===== src/rtl/tx_symbol_source.sv =====
// Test-symbol source for the TX pulse shaper: PRBS / impulse / constant dibits, Gray-mapped to 1s17, upsampled by UPS.
// Outputs registered one cycle after the phase-0 edge; enable low freezes everything, no backpressure otherwise.
module tx_symbol_source #(
  parameter int UPS  = 4,
  parameter int HOLD = 0
) (
  input  logic               clk,
  input  logic               reset,
  input  logic               enable,
  input  logic [1:0]         mode,
  input  logic [1:0]         const_sel,
  input  logic               seed_load,
  input  logic [14:0]        seed,
  output logic signed [17:0] sym_out,
  output logic               sym_strobe,
  output logic [1:0]         bits_out,
  output logic [15:0]        sym_count
);

  typedef enum logic [1:0] {
    ST_PRBS    = 2'd0,
    ST_IMPULSE = 2'd1,
    ST_CONST   = 2'd2
  } state_t;

  localparam logic [3:0] PHASE_LAST = 4'(UPS - 1);

  state_t             state_q, state_d;
  logic [14:0]        lfsr_q, lfsr_d;
  logic [3:0]         phase_q, phase_d;
  logic               armed_q, armed_d;
  logic signed [17:0] sym_out_q, sym_out_d;
  logic signed [17:0] last_q, last_d;
  logic               strobe_q, strobe_d;
  logic [1:0]         bits_q, bits_d;
  logic [15:0]        count_q, count_d;

  logic [14:0]        lfsr_src;
  logic [14:0]        lfsr_s1;
  logic [14:0]        lfsr_s2;
  logic [1:0]         prbs_bits;
  logic [1:0]         sym_bits;
  logic signed [17:0] sym_level;
  state_t             mode_state;

  function automatic logic signed [17:0] map_level(input logic [1:0] b);
    logic signed [17:0] v;
    case (b)
      2'b00:   v = 18'sh20000;  // -131072
      2'b01:   v = 18'sh35556;  // -43690
      2'b11:   v = 18'sh0AAAA;  // +43690
      default: v = 18'sh1FFFF;  // +131071
    endcase
    return v;
  endfunction

  function automatic state_t decode_mode(input logic [1:0] m);
    state_t s;
    case (m)
      2'b01:   s = ST_IMPULSE;
      2'b10:   s = ST_CONST;
      default: s = ST_PRBS;
    endcase
    return s;
  endfunction

  // A seed load replaces the shift source, so a load on a phase-0 cycle feeds that symbol's two shifts.
  always_comb begin
    lfsr_src  = seed_load ? ((seed == 15'd0) ? 15'h0001 : seed) : lfsr_q;
    lfsr_s1   = {lfsr_src[13:0], lfsr_src[14] ^ lfsr_src[13]};
    lfsr_s2   = {lfsr_s1[13:0], lfsr_s1[14] ^ lfsr_s1[13]};
    prbs_bits = {lfsr_s1[0], lfsr_s2[0]};
  end

  always_comb begin
    mode_state = decode_mode(mode);
    sym_bits   = 2'b00;
    sym_level  = '0;
    lfsr_d     = lfsr_src;
    phase_d    = phase_q;
    state_d    = state_q;
    armed_d    = armed_q;
    sym_out_d  = sym_out_q;
    last_d     = last_q;
    strobe_d   = 1'b0;
    bits_d     = bits_q;
    count_d    = count_q;

    if (enable) begin
      phase_d = (phase_q == PHASE_LAST) ? 4'd0 : phase_q + 4'd1;
      if (phase_q == 4'd0) begin
        state_d = mode_state;
        case (mode_state)
          ST_IMPULSE: begin
            armed_d = 1'b0;
            if (armed_q) begin
              sym_bits  = 2'b10;
              sym_level = map_level(2'b10);
            end
          end
          ST_CONST: begin
            armed_d   = 1'b1;
            sym_bits  = const_sel;
            sym_level = map_level(const_sel);
          end
          default: begin
            armed_d   = 1'b1;
            lfsr_d    = lfsr_s2;
            sym_bits  = prbs_bits;
            sym_level = map_level(prbs_bits);
          end
        endcase
        sym_out_d = sym_level;
        last_d    = sym_level;
        bits_d    = sym_bits;
        strobe_d  = 1'b1;
        count_d   = count_q + 16'd1;
      end else begin
        sym_out_d = (HOLD != 0) ? last_q : 18'sd0;
      end
    end
  end

  always_ff @(posedge clk) begin
    if (reset) begin
      state_q   <= ST_PRBS;
      lfsr_q    <= 15'h0001;
      phase_q   <= 4'd0;
      armed_q   <= 1'b1;
      sym_out_q <= '0;
      last_q    <= '0;
      strobe_q  <= 1'b0;
      bits_q    <= 2'b00;
      count_q   <= 16'd0;
    end else begin
      state_q   <= state_d;
      lfsr_q    <= lfsr_d;
      phase_q   <= phase_d;
      armed_q   <= armed_d;
      sym_out_q <= sym_out_d;
      last_q    <= last_d;
      strobe_q  <= strobe_d;
      bits_q    <= bits_d;
      count_q   <= count_d;
    end
  end

  assign sym_out    = sym_out_q;
  assign sym_strobe = strobe_q;
  assign bits_out   = bits_q;
  assign sym_count  = count_q;

endmodule


===== config.mk =====
export PLATFORM = asap7
export DESIGN_NAME = tx_symbol_source
export DESIGN_NICKNAME = d
export VERILOG_FILES = /design/src/rtl/tx_symbol_source.sv
export SDC_FILE = /design/constraint.sdc
export NUM_CORES = 1
export LEC_CHECK = 0
export BUFFER_PORTS_ARGS = -buffer_cell BUFx2_ASAP7_75t_R
export CAP_MARGIN = 0
export CORE_UTILIZATION = 55
export CORNER = BC
export CTS_CLUSTER_SIZE = 30
export DETAILED_ROUTE_END_ITERATION = 16
export PLACE_DENSITY = 0.87
export SLEW_MARGIN = 20
export SYNTH_ARGS = -nofsm -noshare
export SYNTH_HDL_FRONTEND = slang
export SYNTH_SLANG_ARGS = --single-unit
export TNS_END_PERCENT = 50

===== constraint.sdc =====
# times in ps, capacitances in fF
create_clock -name clk -period 232 [get_ports clk]
set_input_delay 34.8 -clock clk [delete_from_list [all_inputs] [get_ports clk]]
set_output_delay 34.8 -clock clk [all_outputs]
set_load 2 [all_outputs]

===== asap7_excerpts/config.mk =====
# Some lines of asap7/config.mk
# The design's config.mk overrides what is set with ?=.
export DONT_USE_CELLS          = *x1p*_ASAP7* *xp*_ASAP7*
export DONT_USE_CELLS          += SDF* ICG*
export PLACE_DENSITY ?= 0.60
export MIN_ROUTING_LAYER       ?= M2
export MIN_CLK_ROUTING_LAYER   ?= M4
export MAX_ROUTING_LAYER       ?= M7

===== asap7_excerpts/tech.lef =====
# Some lines of asap7/lef/asap7_tech_1x_201209.lef
LAYER M2
  TYPE ROUTING ;
  DIRECTION HORIZONTAL ;
  WIDTH 0.018 ;
  PITCH 0.045 0.036 ;
END M2
LAYER M3
  TYPE ROUTING ;
  DIRECTION VERTICAL ;
  PITCH 0.036 ;
  WIDTH 0.018 ;
END M3
LAYER M4
  TYPE ROUTING ;
  DIRECTION HORIZONTAL ;
  PITCH 0.048 ;
  WIDTH 0.024 ;
END M4
LAYER M5
  TYPE ROUTING ;
  DIRECTION VERTICAL ;
  PITCH 0.048 ;
  WIDTH 0.024 ;
END M5
LAYER M6
  TYPE ROUTING ;
  DIRECTION HORIZONTAL ;
  PITCH 0.064 ;
  WIDTH 0.032 ;
END M6
LAYER M7
  TYPE ROUTING ;
  DIRECTION VERTICAL ;
  PITCH 0.064 ;
  WIDTH 0.032 ;
  TYPE ROUTING ;
  DIRECTION VERTICAL ;
END M7
# Some lines of asap7/lef/asap7sc7p5t_28_R_1x_220121a.lef
SITE asap7sc7p5t
  CLASS CORE ;
  SIZE 0.054 BY 0.270 ;
END asap7sc7p5t

===== asap7_excerpts/setRC.tcl =====
# Some lines of asap7/setRC.tcl
# Resistance in kohm and capacitance in fF, per um of wire. Final timing uses extracted values instead.
set_layer_rc -layer M2 -resistance 4.62311E-02 -capacitance 1.84542E-01
set_layer_rc -layer M3 -resistance 3.63251E-02 -capacitance 1.53955E-01
set_layer_rc -layer M4 -resistance 2.03083E-02 -capacitance 1.89434E-01
set_layer_rc -layer M5 -resistance 1.93005E-02 -capacitance 1.71593E-01
set_layer_rc -layer M6 -resistance 1.18619E-02 -capacitance 1.76146E-01
set_layer_rc -layer M7 -resistance 1.25311E-02 -capacitance 1.47030E-01
set_wire_rc -signal -resistance 3.23151E-02 -capacitance 1.73323E-01
set_wire_rc -clock -resistance 5.13971E-02 -capacitance 1.44549E-01

===== asap7_excerpts/cells.lib =====
/* An excerpt, not the whole library; the values are those that the flow read. It holds, for a
   selection of cell families, the type with the most total area after synthesis of the first run.
   It also covers part of the worst setup path after layout of the first run. Some of that path's
   arcs have their delay table, in full. Further tables are examples, with their first few index
   points only. All files have the units and conditions of the first. Everything else is left out.
   */
/* asap7/lib/NLDM/asap7sc7p5t_OA_RVT_FF_nldm_211120.lib.gz */
library (asap7sc7p5t_OA_RVT_FF_nldm_211120) {
  delay_model : table_lookup;
  capacitive_load_unit (1,ff);
  leakage_power_unit : "1pW";
  time_unit : "1ps";
  voltage_unit : "1V";
  input_threshold_pct_fall : 50;
  input_threshold_pct_rise : 50;
  nom_temperature : 0;
  nom_voltage : 0.77;
  output_threshold_pct_fall : 50;
  output_threshold_pct_rise : 50;
  slew_lower_threshold_pct_fall : 10;
  slew_lower_threshold_pct_rise : 10;
  slew_upper_threshold_pct_fall : 90;
  slew_upper_threshold_pct_rise : 90;
  operating_conditions (PVT_0P77V_0C) {
    process : 1;
    temperature : 0;
    voltage : 0.77;
  }
  power_lut_template (power_template_7x7_x1) {
    variable_1 : input_transition_time;
    variable_2 : total_output_net_capacitance;
  }
  cell (OA211x2_ASAP7_75t_R) {
    area : 0.11664;
    leakage_power () {
      value : 109.87;
    }
    pin (Y) {
      direction : output;
      function : "(A1 * B * C) + (A2 * B * C)";
      max_capacitance : 92.16;
      internal_power () {
        related_pin : "C";
        when : "(!A1 * A2 * B)";
        rise_power (power_template_7x7_x1) {
          index_1 ("5, 10");
          index_2 ("1.44, 2.88");
          values ( \
            "0.241871, 0.248194", \
            "0.239628, 0.245737" \
          );
        }
      }
    }
    pin (A1) {
      direction : input;
      capacitance : 0.541166;
    }
    pin (A2) {
      direction : input;
      capacitance : 0.570419;
    }
    pin (B) {
      direction : input;
      capacitance : 0.437017;
    }
    pin (C) {
      direction : input;
      capacitance : 0.447261;
    }
  }
}
/* asap7/lib/NLDM/asap7sc7p5t_SIMPLE_RVT_FF_nldm_211120.lib.gz */
library (asap7sc7p5t_SIMPLE_RVT_FF_nldm_250407) {
  lu_table_template (delay_template_7x7) {
    variable_1 : input_net_transition;
    variable_2 : total_output_net_capacitance;
  }
  cell (AND5x2_ASAP7_75t_R) {
    area : 0.2916;
    pin (Y) {
      direction : output;
      function : "(A * B * C * D * E)";
      max_capacitance : 368.64;
      timing () {
        related_pin : "D";
        timing_sense : positive_unate;
        timing_type : combinational;
        cell_rise (delay_template_7x7) {
          index_1 ("5, 10, 20, 40, 80, 160, 320");
          index_2 ("5.76, 11.52, 23.04, 46.08, 92.16, 184.32, 368.64");
          values ( \
            "35.7028, 44.7814, 60.9425, 91.6865, 152.499, 273.962, 516.817", \
            "36.7205, 45.7916, 61.9749, 92.7058, 153.518, 274.973, 517.808", \
            "38.3119, 47.3859, 63.571, 94.3073, 155.121, 276.579, 519.412", \
            "40.7251, 49.857, 66.0272, 96.7995, 157.612, 279.085, 521.926", \
            "43.8366, 53.1216, 69.5145, 100.393, 161.228, 282.671, 525.494", \
            "47.8755, 57.3034, 73.8144, 104.893, 165.951, 287.387, 530.262", \
            "51.7123, 61.6117, 78.4196, 109.616, 170.697, 292.464, 535.357" \
          );
        }
      }
    }
    pin (A) {
      direction : input;
      capacitance : 1.08663;
    }
    pin (B) {
      direction : input;
      capacitance : 1.0386;
    }
    pin (C) {
      direction : input;
      capacitance : 1.07039;
    }
    pin (D) {
      direction : input;
      capacitance : 1.03709;
    }
    pin (E) {
      direction : input;
      capacitance : 1.02537;
    }
  }
  cell (NAND2x1_ASAP7_75t_R) {
    area : 0.08748;
    cell_leakage_power : 73.0228;
    leakage_power () {
      value : 73.0228;
    }
    pin (Y) {
      direction : output;
      function : "(!A) + (!B)";
      max_capacitance : 46.08;
    }
    pin (A) {
      direction : input;
      capacitance : 1.07898;
    }
    pin (B) {
      direction : input;
      capacitance : 1.08055;
    }
  }
  cell (OR5x1_ASAP7_75t_R) {
    area : 0.11664;
    pin (Y) {
      direction : output;
      function : "(A) + (B) + (C) + (D) + (E)";
      max_capacitance : 46.08;
      timing () {
        related_pin : "E";
        timing_sense : positive_unate;
        timing_type : combinational;
        cell_fall (delay_template_7x7) {
          index_1 ("5, 10, 20, 40, 80, 160, 320");
          index_2 ("0.72, 1.44, 2.88, 5.76, 11.52, 23.04, 46.08");
          values ( \
            "31.5083, 34.6834, 39.835, 48.3359, 63.0679, 90.3514, 143.77", \
            "32.3439, 35.5111, 40.6736, 49.1681, 63.9006, 91.1815, 144.6", \
            "33.7983, 36.968, 42.1233, 50.6051, 65.3382, 92.6386, 146.06", \
            "36.176, 39.3605, 44.5211, 53.0345, 67.7755, 95.0875, 148.482", \
            "39.1863, 42.4702, 47.7857, 56.4203, 71.3412, 98.781, 152.188", \
            "43.464, 46.8916, 52.3713, 61.2829, 76.4368, 104.05, 157.606", \
            "50.9656, 54.6716, 60.5459, 69.905, 85.5438, 113.487, 167.243" \
          );
        }
      }
    }
    pin (A) {
      direction : input;
      capacitance : 0.56734;
    }
    pin (B) {
      direction : input;
      capacitance : 0.522478;
    }
    pin (C) {
      direction : input;
      capacitance : 0.520474;
    }
    pin (D) {
      direction : input;
      capacitance : 0.52088;
    }
    pin (E) {
      direction : input;
      capacitance : 0.561649;
    }
  }
}
/* asap7/lib/NLDM/asap7sc7p5t_SEQ_RVT_FF_nldm_220123.lib */
library (asap7sc7p5t_SEQ_RVT_FF_nldm_220123) {
  power_lut_template (passive_power_template_7x1) {
    variable_1 : input_transition_time;
  }
  cell (DFFHQNx1_ASAP7_75t_R) {
    area : 0.2916;
    leakage_power () {
      value : 150.698;
    }
    pin (QN) {
      direction : output;
      function : "IQN";
      max_capacitance : 46.08;
    }
    pin (CLK) {
      direction : input;
      capacitance : 0.52201;
      internal_power () {
        when : "(!D * !QN)";
        fall_power (passive_power_template_7x1) {
          index_1 ("5, 10, 20");
          values ( \
            "0.729938, 0.724046, 0.718802" \
          );
        }
      }
    }
    pin (D) {
      direction : input;
      capacitance : 0.62135;
    }
    ff (IQN,IQNN) {
      clocked_on : "CLK";
      next_state : "!D";
    }
  }
}

Use of the excerpt's cells after synthesis of the first run
- cells by type (library cell ; count ; area (µm²)):
    DFFHQNx1 ; 44 ; 12.830
    OA211x2 ; 21 ; 2.449
    NAND2x1 ; 22 ; 1.925
    OR5x1 ; 3 ; 0.350
    AND5x2 ; 1 ; 0.292
    types not in the excerpt (28) ; 208 ; 18.764
    total ; 299 ; 36.610

Cell delays on the worst setup path of the routed design of the first run
Loads are pin plus wire capacitance. Wire resistance can move a delay away from a plain table lookup.
- path type: register -> register
- launch clock arrival: 41.2 ps
- arc by arc (library cell ; pins ; transitions ; wire delay to the input (ps) ; slew at the input (ps) ; load (fF) ; arc delay (ps) ; arrival at the output (ps)):
    DFFHQNx1 ; CLK->QN ; rise->rise ; 0.0 ; 32.1 ; 3.98 ; 52.3 ; 93.5
    AND5x2 ; D->Y ; rise->rise ; 0.2 ; 32.9 ; 8.70 ; 43.9 ; 137.5
    NAND3x2 ; A->Y ; rise->fall ; 1.1 ; 35.7 ; 8.87 ; 20.1 ; 158.7
    OR5x1 ; E->Y ; fall->fall ; 1.8 ; 32.6 ; 4.56 ; 48.2 ; 208.7
    OAI21x1 ; A2->Y ; fall->rise ; 0.7 ; 32.9 ; 0.73 ; 12.4 ; 221.8
    AND3x2 ; C->Y ; rise->rise ; 0.1 ; 14.5 ; 0.80 ; 20.8 ; 242.7
- arrival: 242.8 ps
- data required time: 264.9 ps
- path slack: 22.1 ps

==> results of run 1 <==
-- stage by stage --
stage	instances	total power, uW
after floorplan	299	456
after detailed placement	394	483
final	402	690
after global routing	402	705
after CTS	402	691
after global placement	394	482
-- final timing paths --
path / startpoint / to / slack, ps / cells after the start
setup / recovery: phase_q[2]$_SDFFE_PP0P_ / sym_count[15]$_SDFFE_PP0P_ / 22 / 5
hold / removal: reset / sym_out[1]$_SDFFE_PP0P_ / 11 / 2
setup reg to reg: phase_q[2]$_SDFFE_PP0P_ / sym_count[15]$_SDFFE_PP0P_ / 22 / 5
hold reg to reg: sym_out[15]$_SDFFE_PP0P_ / sym_out[15]$_SDFFE_PP0P_ / 36 / 1
-- cells by family after synthesis --
kind of cell,share of synthesized area (%)
AOI/OAI and AO/OA,17.6
DFF,35.0
xor gates and xnor gates,8.08
buffers and inverters,10.4
and+or+nand+nor,28.8
-- power groups by stage --
stage / sequential (uW) / clock, uW / combinational [uW]
after floorplan: 328 / 0 / 128
after global placement: 329 / 0 / 153
after detailed placement: 329 / 0 / 154
after CTS: 318 / 218 / 155
after global routing: 319 / 225 / 161
final: 318 / 218 / 154
-- worst reg2reg max path: stages (launching register included) --
cell and delay (ps):
DFFHQNx1 52, AND5x2 44, NAND3x2 21, OR5x1 50, OAI21x1 13, AND3x2 21
-- per-layer routing --
| layer | vias to the layer above | global-route usage (%) |
|---|---|---|
| M1 | 1066 | - |
| M2 | 1356 | 17.0 |
| M3 | 171 | 14.8 |
| M4 | 29 | 2.94 |
| M5 | 0 | 2.69 |
| M6 | 0 | 0 |
| M7 | - | 0 |
-- synthesized netlist by cell type (3+ instances only) --
cell	instances	area share [%]
XOR2x2	5	2.2
AND3x1	13	3.1
OR2x2	13	3.1
NAND2x1	22	5.3
INVx1	40	4.8
OR4x1	10	2.8
XNOR2x2	8	3.5
OR3x1	15	3.6
NOR2x1	17	4.1
OR5x1	3	0.96
OA21x2	4	1.1
AO21x1	18	4.3
OA211x2	21	6.7
AOI21x1	3	0.96
OAI21x1	7	2.2
AND2x2	11	2.6
BUFx2	24	4.8
DFFHQNx1	44	35
XNOR2x1	5	2.4
-- state kept, by name (all words and copies together), names as in the netlist --
| signal | cells |
|---|---|
| phase_q | 4 |
| armed_q | 1 |
| sym_out | 5 |
| sym_count | 16 |
| bits_out | 2 |
| lfsr_q | 15 |
| sym_strobe | 1 |
-- final cells by class --
| cell class | instances | share of cell area (%) |
|---|---|---|
| clock inverters | 1 | 0.173 |
| clock buffers | 7 | 2.46 |
| multi-input cells | 188 | 47.4 |
| well taps | 58 | 4.02 |
| repair buffers | 64 | 11.3 |
| flip-flops and latches | 44 | 30.5 |
| inverters | 40 | 4.16 |
-- cell usage in the layout (no fill, tap or decap), types with 7 or more instances in the layout --
master    count
NOR2x1       17
INVx1        40
OR2x2        13
BUFx2        64
OR4x1        10
NAND2x1      22
AND3x1       13
XNOR2x2       8
DFFHQNx1     44
OAI21x1       7
OA211x2      21
AND2x2       11
AO21x1       18
OR3x1        15
==> metrics.txt, run 1 <==
Row Count 29; drt pass-1 iters 4; post-layout instance area 42.1 um^2; vias in the first global route 2404; area grow syn2layout 14.9%; starting density of the core 57.7%; syn_nets 322; CP Max Fanout 11; worst slew pin tran 61.7 ps; final count of pins violating max slew 0; CTS Buf Count 5; final period utilization 90.5%; area post-placement 41.0 um^2; DR WL M4 75 um; Cell Int Power 505 uW; final setup violation count 0; IO buf count 59; max layer used M5; Lkg Pwr 0.0266 uW; RSZ-0062 raised after global routing no; Setup crit end kind flip-flop; Reg area 12.8 um^2; CP Launch Type flip-flop; core area 63.4 um^2; Max Freq 4770 MHz; sequential area share after synthesis 35.0%; Sequential Power Share 46.1%; Hold WC Path Type input pin to flip-flop; multi-input gate area in the final layout 20.0 um^2; CTS Root Cell BUFx2; critical path data required time 265 ps; crit-path max cell delay 52 ps; switching power 185 uW; Placer Congestion 0.535; GR Overflow Total 0; die area 103 um^2; wire length on M3 286 um; part of the power in combinational logic 22.4%; Hold Vio Cnt, Final 0; die extent in x 10.2 um; CP max stage cell DFFHQNx1; Fin Setup TNS 0 ps; TritonCTS Sinks 44; Final Util 66.3%; vias per inst 6.52; Yosys warnings 1; FILL cells 303; CTS resizes 0; Die Height 10.2 um; status finished clean; critical path type flip-flop to flip-flop; io pins 60; hold slack 11.2 ps; H-tree depth 2; Buf/Inv on CP 0; post-synthesis average cell area 0.122 um^2; M2 wire length 234 um; Worst VDD drop 4.60 mV; number of synthesized register bits 44; CTS max path bufs 2; Routed WL per cell 1.53 um; hold_buf cts 0; ys async rst share 0%; pre-CTS setup slack 25.7 ps; overall routing resource usage 7.64%; DRT antenna net count 0; Sw Ratio 26.8%; diodes inserted 0; largest net degree at the start of global routing 29; worst-path cell chain AND5x2, NAND3x2, OR5x1, OAI21x1, AND3x2; synthesized cell area 36.6 um^2; PD cells 16400 nW/um^2; global-route wire length before repair 1020 um; Residual DRC 0; CP arrival 243 ps; drt initial violations 26; clk_skew 4.36 ps; CTS tree built; via count 2622; Post-CTS Setup Bufs 0; Max Cap Viol 0; Routed WL 617 um; DP Wirelength 486 um; Mapped Cells 299; Clk pwr share 31.5%; fin worst setup slack 22.1 ps; Synth Flop Type DFFHQNx1; nets@finish 366; Synth cell types 33; Crit path max-delay family simple AND/OR/NAND/NOR gates; min Tclk post-route 210 ps; worst skew pair latency 42 ps; clock-pin slew on the worst setup and hold paths 32 ps; Rel. slew slack 80.7%; proportion of layout cells with a drive suffix above 1 40.4%
No activity file was read; power rests on OpenSTA's default activity.
==> run 2, diff against run 1 <==
--- a/config.mk
+++ b/config.mk
@@ -12,6 +12,7 @@
 export CTS_CLUSTER_SIZE = 30
 export DETAILED_ROUTE_END_ITERATION = 16
 export PLACE_DENSITY = 0.87
+export RECOVER_POWER = 50
 export SLEW_MARGIN = 20
 export SYNTH_ARGS = -nofsm -noshare
 export SYNTH_HDL_FRONTEND = slang
==> run 2 against run 1 <==
  * Clock skew down 0.57 ps
  * Register-to-register slack worse by 6 ps
  * Sequential share of layout area up 0.12 points
  * Global-route usage unchanged
  * Non-clock buffer count unchanged
  * Wire length up 0.16%
  * Final area down 0.38%
  * Critical path depth unchanged
  * Count of clock-buffer cells in the layout unchanged
  * Largest power group unchanged
  * Combinational power about the same
==> metrics.txt, run 2 (synthesis gave the netlist of run 1 again) <==
clock-pin slew on the worst setup and hold paths 31 ps (was 32 ps); Reg area 12.8 um^2 (unchanged); wire length on M3 289 um (was 286 um); Post-CTS Setup Bufs 0 (unchanged); DR WL M4 75 um (unchanged); Routed WL per cell 1.54 um (was 1.53 um); commonest non-fill, non-tap cell in the layout BUFx2 (unchanged); IO buf count 59 (unchanged); FILL cells 308 (was 303); core area 63.4 um^2 (unchanged); via count 2619 (was 2622); overall routing resource usage 7.64% (unchanged); Worst R2R Path Depth 5 (unchanged); die area 103 um^2 (unchanged); status finished clean (unchanged); crit path capture sym_count[15]$_SDFFE_PP0P_ (unchanged); H-tree depth 2 (unchanged); critical path data required time 265 ps (about the same); CTS tree built (unchanged); diodes inserted 0 (unchanged); GR Overflow Total 0 (unchanged); pre-CTS setup slack 25.7 ps (unchanged); Max Cap Viol 0 (unchanged); Worst VDD drop 4.59 mV (was 4.60 mV); M2 wire length 231 um (was 234 um); CTS Root Cell BUFx2 (unchanged); global-route wire length before repair 1020 um (unchanged); final setup violation count 0 (unchanged); multi-input gate area in the final layout 19.8 um^2 (was 20.0 um^2); Routed WL 618 um (was 617 um); commonest non-fill, non-tap cells in the layout 66 x BUFx2, 44 x DFFHQNx1, 40 x INVx1, 22 x NAND2x1, 21 x OA211x2 (was 64 x BUFx2, 44 x DFFHQNx1, 40 x INVx1, 22 x NAND2x1, 21 x OA211x2); min Tclk post-route 216 ps (was 210 ps); die extent in x 10.2 um (unchanged); Critical Path Source phase_q[2]$_SDFFE_PP0P_ (unchanged); Setup crit end kind flip-flop (unchanged); RSZ-0062 raised after global routing no (unchanged); CP Launch Type flip-flop (unchanged); R2R Path End sym_count[15]$_SDFFE_PP0P_ (unchanged); PD cells 16400 nW/um^2 (about the same); nets@finish 366 (unchanged); final period utilization 93.1% (was 90.5%); worst skew pair latency 41 ps (was 42 ps); fin worst setup slack 16.0 ps (was 22.1 ps); r2r startpoint phase_q[2]$_SDFFE_PP0P_ (unchanged); io pins 60 (unchanged); hold_buf cts 0 (unchanged); Lkg Pwr 0.0265 uW (was 0.0266 uW); starting density of the core 57.7% (unchanged); Placer Congestion 0.535 (unchanged); area grow syn2layout 14.5% (was 14.9%); drt pass-1 iters 3 (was 4); Fin Setup TNS 0 ps (unchanged); drt initial violations 30 (was 26); CTS resizes 0 (unchanged); R2R setup slack 16 ps (was 22 ps); worst slew pin tran 65.7 ps (was 61.7 ps); CP max stage cell DFFHQNx1 (unchanged); Final Util 66.1% (was 66.3%); vias per inst 6.51 (was 6.52); Rel. slew slack 79.5% (was 80.7%); DP Wirelength 486 um (unchanged); CTS max path bufs 2 (unchanged); proportion of layout cells with a drive suffix above 1 40.1% (was 40.4%); Hold Vio Cnt, Final 0 (unchanged); TritonCTS Sinks 44 (unchanged); CP Max Fanout 11 (unchanged); DRT antenna net count 0 (unchanged); Die Height 10.2 um (unchanged); final count of pins violating max slew 0 (unchanged); worst-path cell chain AND5x2, NAND3x1, OR5x1, OAI21x1, AND3x2 (was AND5x2, NAND3x2, OR5x1, OAI21x1, AND3x2); CTS Buf Count 5 (unchanged); clk_skew 3.79 ps (was 4.36 ps); Max Freq 4630 MHz (was 4770 MHz); critical path type flip-flop to flip-flop (unchanged); crit-path max cell delay 52 ps (about the same); Row Count 29 (unchanged); Hold WC Path Type input pin to flip-flop (unchanged); Residual DRC 0 (unchanged); largest net degree at the start of global routing 29 (unchanged); vias in the first global route 2404 (unchanged); max FFs per register 16 (unchanged); CP arrival 249 ps (was 243 ps)
run 2: changes by cell type in the layout (fill, tap and decap cells not counted):
cell / previous run / this run
BUFx2: 64 / 66
NAND3x1: 0 / 1
NAND3x2: 1 / 0
BUFx3: 5 / 3
run 2: cell type report:
type | count | share of cell area, %
clock buffer | 7 | 2.47
inverter | 40 | 4.17
tap | 58 | 4.03
sequential | 44 | 30.6
timing repair buffer | 64 | 11.2
multi-input combinational | 188 | 47.3
clock inverter | 1 | 0.174
run 2: metrics by stage:
stage	power (uW)	area, um^2	std cells	hold WS (ps)
after floorplan	456	36.6	299	34.3
after global placement	482	41.0	394	35.2
after detailed placement	483	41.0	394	35.5
after CTS	691	42.1	402	10.6
after global routing	704	41.9	402	10.6
final	688	41.9	402	11.4
run 2: worst min-delay path by stage:
stage / startpoint / end / slack (ps) / depth (start not counted)
after floorplan: sym_out[15]$_SDFFE_PP0P_ / sym_out[15]$_SDFFE_PP0P_ / 34 / 1
after global placement: sym_out[15]$_SDFFE_PP0P_ / sym_out[15]$_SDFFE_PP0P_ / 35 / 1
after detailed placement: sym_out[15]$_SDFFE_PP0P_ / sym_out[15]$_SDFFE_PP0P_ / 35 / 1
after CTS: reset / sym_out[1]$_SDFFE_PP0P_ / 11 / 2
after global routing: reset / sym_out[1]$_SDFFE_PP0P_ / 11 / 2
final: reset / sym_out[1]$_SDFFE_PP0P_ / 11 / 2
run 2: critical path, delay by kind of cell (launching register included):
| family | cells | cell delay, ps |
|---|---|---|
| simple gates | 4 | 140 |
| compound gates | 1 | 12 |
| flops | 1 | 52 |
run 2: power breakdown:
part / total (uW) / switching [uW] / internal [uW] / leakage, uW
Sequential: 318 / 10.5 / 307 / 0.00711
Clock: 217 / 98.5 / 119 / 0.000951
Combinational: 154 / 75.1 / 78.5 / 0.0184
Total: 688 / 184 / 504 / 0.0265
run 2: metal layers:
metal,track usage [%],part of all wire (%),vias to the layer above
M7,0,0,-
M6,0,0,0
M5,2.69,3.6,0
M4,2.94,12,27
M3,14.8,47,172
M2,17.0,37,1353
M1,-,-,1067
==> run 3, diff against run 2 <==
--- a/config.mk
+++ b/config.mk
@@ -7,13 +7,13 @@
 export LEC_CHECK = 0
 export BUFFER_PORTS_ARGS = -buffer_cell BUFx2_ASAP7_75t_R
 export CAP_MARGIN = 0
-export CORE_UTILIZATION = 55
+export CORE_UTILIZATION = 58
 export CORNER = BC
 export CTS_CLUSTER_SIZE = 30
 export DETAILED_ROUTE_END_ITERATION = 16
-export PLACE_DENSITY = 0.87
+export PLACE_DENSITY = 0.91
 export RECOVER_POWER = 50
-export SLEW_MARGIN = 20
+export SLEW_MARGIN = 0
 export SYNTH_ARGS = -nofsm -noshare
 export SYNTH_HDL_FRONTEND = slang
 export SYNTH_SLANG_ARGS = --single-unit
==> constraint.sdc (replaced) <==
# times in ps, capacitances in fF
create_clock -name clk -period 260 [get_ports clk]
set_input_delay 39 -clock clk [delete_from_list [all_inputs] [get_ports clk]]
set_output_delay 39 -clock clk [all_outputs]
set_load 2 [all_outputs]
==> run 3 against run 2 <==
  * Maximum frequency fell by 4.0%
  * Clock power down 43%
  * Power shrank 21%
  * Critical path type unchanged
  * Utilization is 0.84 points higher
  * Wire length shrank 0.81%
  * Count of clock-buffer cells in the layout rose by 1
  * Sequential share of layout area is 0.44 points higher
  * Non-clock buffer count fell by 3
  * Final area down 1.4%
==> metrics.txt, run 3 (synthesis gave the netlist of run 1 again) <==
area post-placement 40.7 um^2 (was 41.0 um^2); TritonCTS Sinks 44 (unchanged); DP Wirelength 474 um (was 486 um); GR Overflow Total 0 (unchanged); via count 2590 (was 2619); Hold Vio Cnt, Final 0 (unchanged); hold_buf cts 0 (unchanged); overall routing resource usage 7.94% (was 7.64%); CTS Buf Count 5 (unchanged); RSZ-0062 raised after global routing no (unchanged); CP Launch Type flip-flop (unchanged); H-tree depth 2 (unchanged); Setup crit end kind flip-flop (unchanged); CP Max Fanout 13 (was 11); critical path type flip-flop to flip-flop (unchanged); vias per inst 6.49 (was 6.51); CTS resizes 0 (unchanged); Fin Setup TNS 0 ps (unchanged); Reg area 12.8 um^2 (unchanged); Max Cap Viol 0 (unchanged); diodes inserted 0 (unchanged); global-route wire length before repair 1050 um (was 1020 um); CTS Root Cell BUFx2 (unchanged); final setup violation count 0 (unchanged); clock-pin slew on the worst setup and hold paths 28 ps (was 31 ps); area grow syn2layout 12.9% (was 14.5%); DRT antenna net count 0 (unchanged); drt initial violations 62 (was 30); die area 98.9 um^2 (was 103 um^2); post-layout instance area 41.3 um^2 (was 41.9 um^2); die extent in x 9.94 um (was 10.2 um); Routed WL per cell 1.54 um (about the same); worst skew pair latency 39 ps (was 41 ps); vias in the first global route 2434 (was 2404); Residual DRC 0 (unchanged); min Tclk post-route 225 ps (was 216 ps); multi-input gate area in the final layout 20.0 um^2 (was 19.8 um^2); status finished clean (unchanged); Rel. slew slack 77.7% (was 79.5%); io pins 60 (unchanged); PD cells 13200 nW/um^2 (was 16400 nW/um^2); commonest non-fill, non-tap cells in the layout 67 x BUFx2, 44 x DFFHQNx1, 40 x INVx1, 22 x NAND2x1, 21 x OA211x2 (was 66 x BUFx2, 44 x DFFHQNx1, 40 x INVx1, 22 x NAND2x1, 21 x OA211x2); core area 61.7 um^2 (was 63.4 um^2); Placer Congestion 0.544 (was 0.535); clk_skew 3.21 ps (was 3.79 ps); Row Count 29 (unchanged); FILL cells 330 (was 308); max FFs per register 16 (unchanged); Worst VDD drop 3.29 mV (was 4.59 mV); Die Height 9.94 um (was 10.2 um); Post-CTS Setup Bufs 0 (unchanged); IO buf count 59 (unchanged); Hold WC Path Type input pin to flip-flop (unchanged); drt pass-1 iters 3 (unchanged); proportion of layout cells with a drive suffix above 1 39.9% (was 40.1%); CTS max path bufs 2 (unchanged); critical path data required time 291 ps (was 265 ps); largest net degree at the start of global routing 31 (was 29); nets@finish 363 (was 366); final count of pins violating max slew 0 (unchanged); final period utilization 86.5% (was 93.1%); Max Freq 4450 MHz (was 4630 MHz); Lkg Pwr 0.0258 uW (was 0.0265 uW); CP arrival 256 ps (was 249 ps); CTS tree built (unchanged); commonest non-fill, non-tap cell in the layout BUFx2 (unchanged); starting density of the core 59.3% (was 57.7%); Routed WL 613 um (was 618 um); worst slew pin tran 71.3 ps (was 65.7 ps)
run 3: cell count changes in the layout (fill, tap and decap cells not counted), sizes merged:
| cell | change |
|---|---|
| BUF | -2 |
| INV | -1 |
run 3: cell type report:
| class | count | share of cell area [%] |
|---|---|---|
| clock buffers | 8 | 1.52 |
| inverters | 40 | 4.23 |
| multi-input cells | 188 | 48.3 |
| flip-flops and latches | 44 | 31.1 |
| well taps | 58 | 4.09 |
| repair buffers | 61 | 10.8 |
run 3: path summary, 6_finish.rpt:
kind                            start                    endpoint  slack (ps)  depth (start not counted)
max           phase_q[1]$_SDFFE_PP0P_  sym_count[15]$_SDFFE_PP0P_          35                          5
min                             reset     sym_out[1]$_SDFFE_PP0P_          17                          2
max reg2reg   phase_q[1]$_SDFFE_PP0P_  sym_count[15]$_SDFFE_PP0P_          35                          5
min reg2reg  sym_out[15]$_SDFFE_PP0P_    sym_out[15]$_SDFFE_PP0P_          37                          1
run 3: report_power, final:
group          switching [uW]  internal (uW)  leakage, uW  total (uW)
Clock                    79.3           45.1     0.000391         124
Combinational            66.4           68.7       0.0183         135
Sequential               10.1            274      0.00711         284
Total                     156            388       0.0258         544
run 3: metal layers:
metal / GRT usage, % / vias up / routed length (um)
M5: 2.42 / 0 / 22
M2: 18.2 / 1342 / 239
M4: 2.85 / 30 / 66
M3: 15.3 / 156 / 285
M6: 0 / 0 / 0
M7: 0 / - / 0
M1: - / 1062 / -
run 3: through the flow:
stage	cells	util (%)	setup WS [ps]	total power [uW]	hold slack (ps)
2_1_floorplan	299	-	70.5	407	34.3
4_1_cts	399	67.0	38.4	545	16.9
5_1_grt	399	66.9	28.0	558	15.6
6_report	399	66.9	35.1	544	16.8
3_5_place_dp	391	65.9	37.7	429	35.5
3_3_place_gp	391	65.9	41.9	427	35.1
run 3: critical path, stage by stage, from the launching register on:
cell and delay, ps:
DFFHQNx1 56, AND5x2 53, NAND3x2 22, OR5x1 49
OAI21x1 12, AND3x2 21
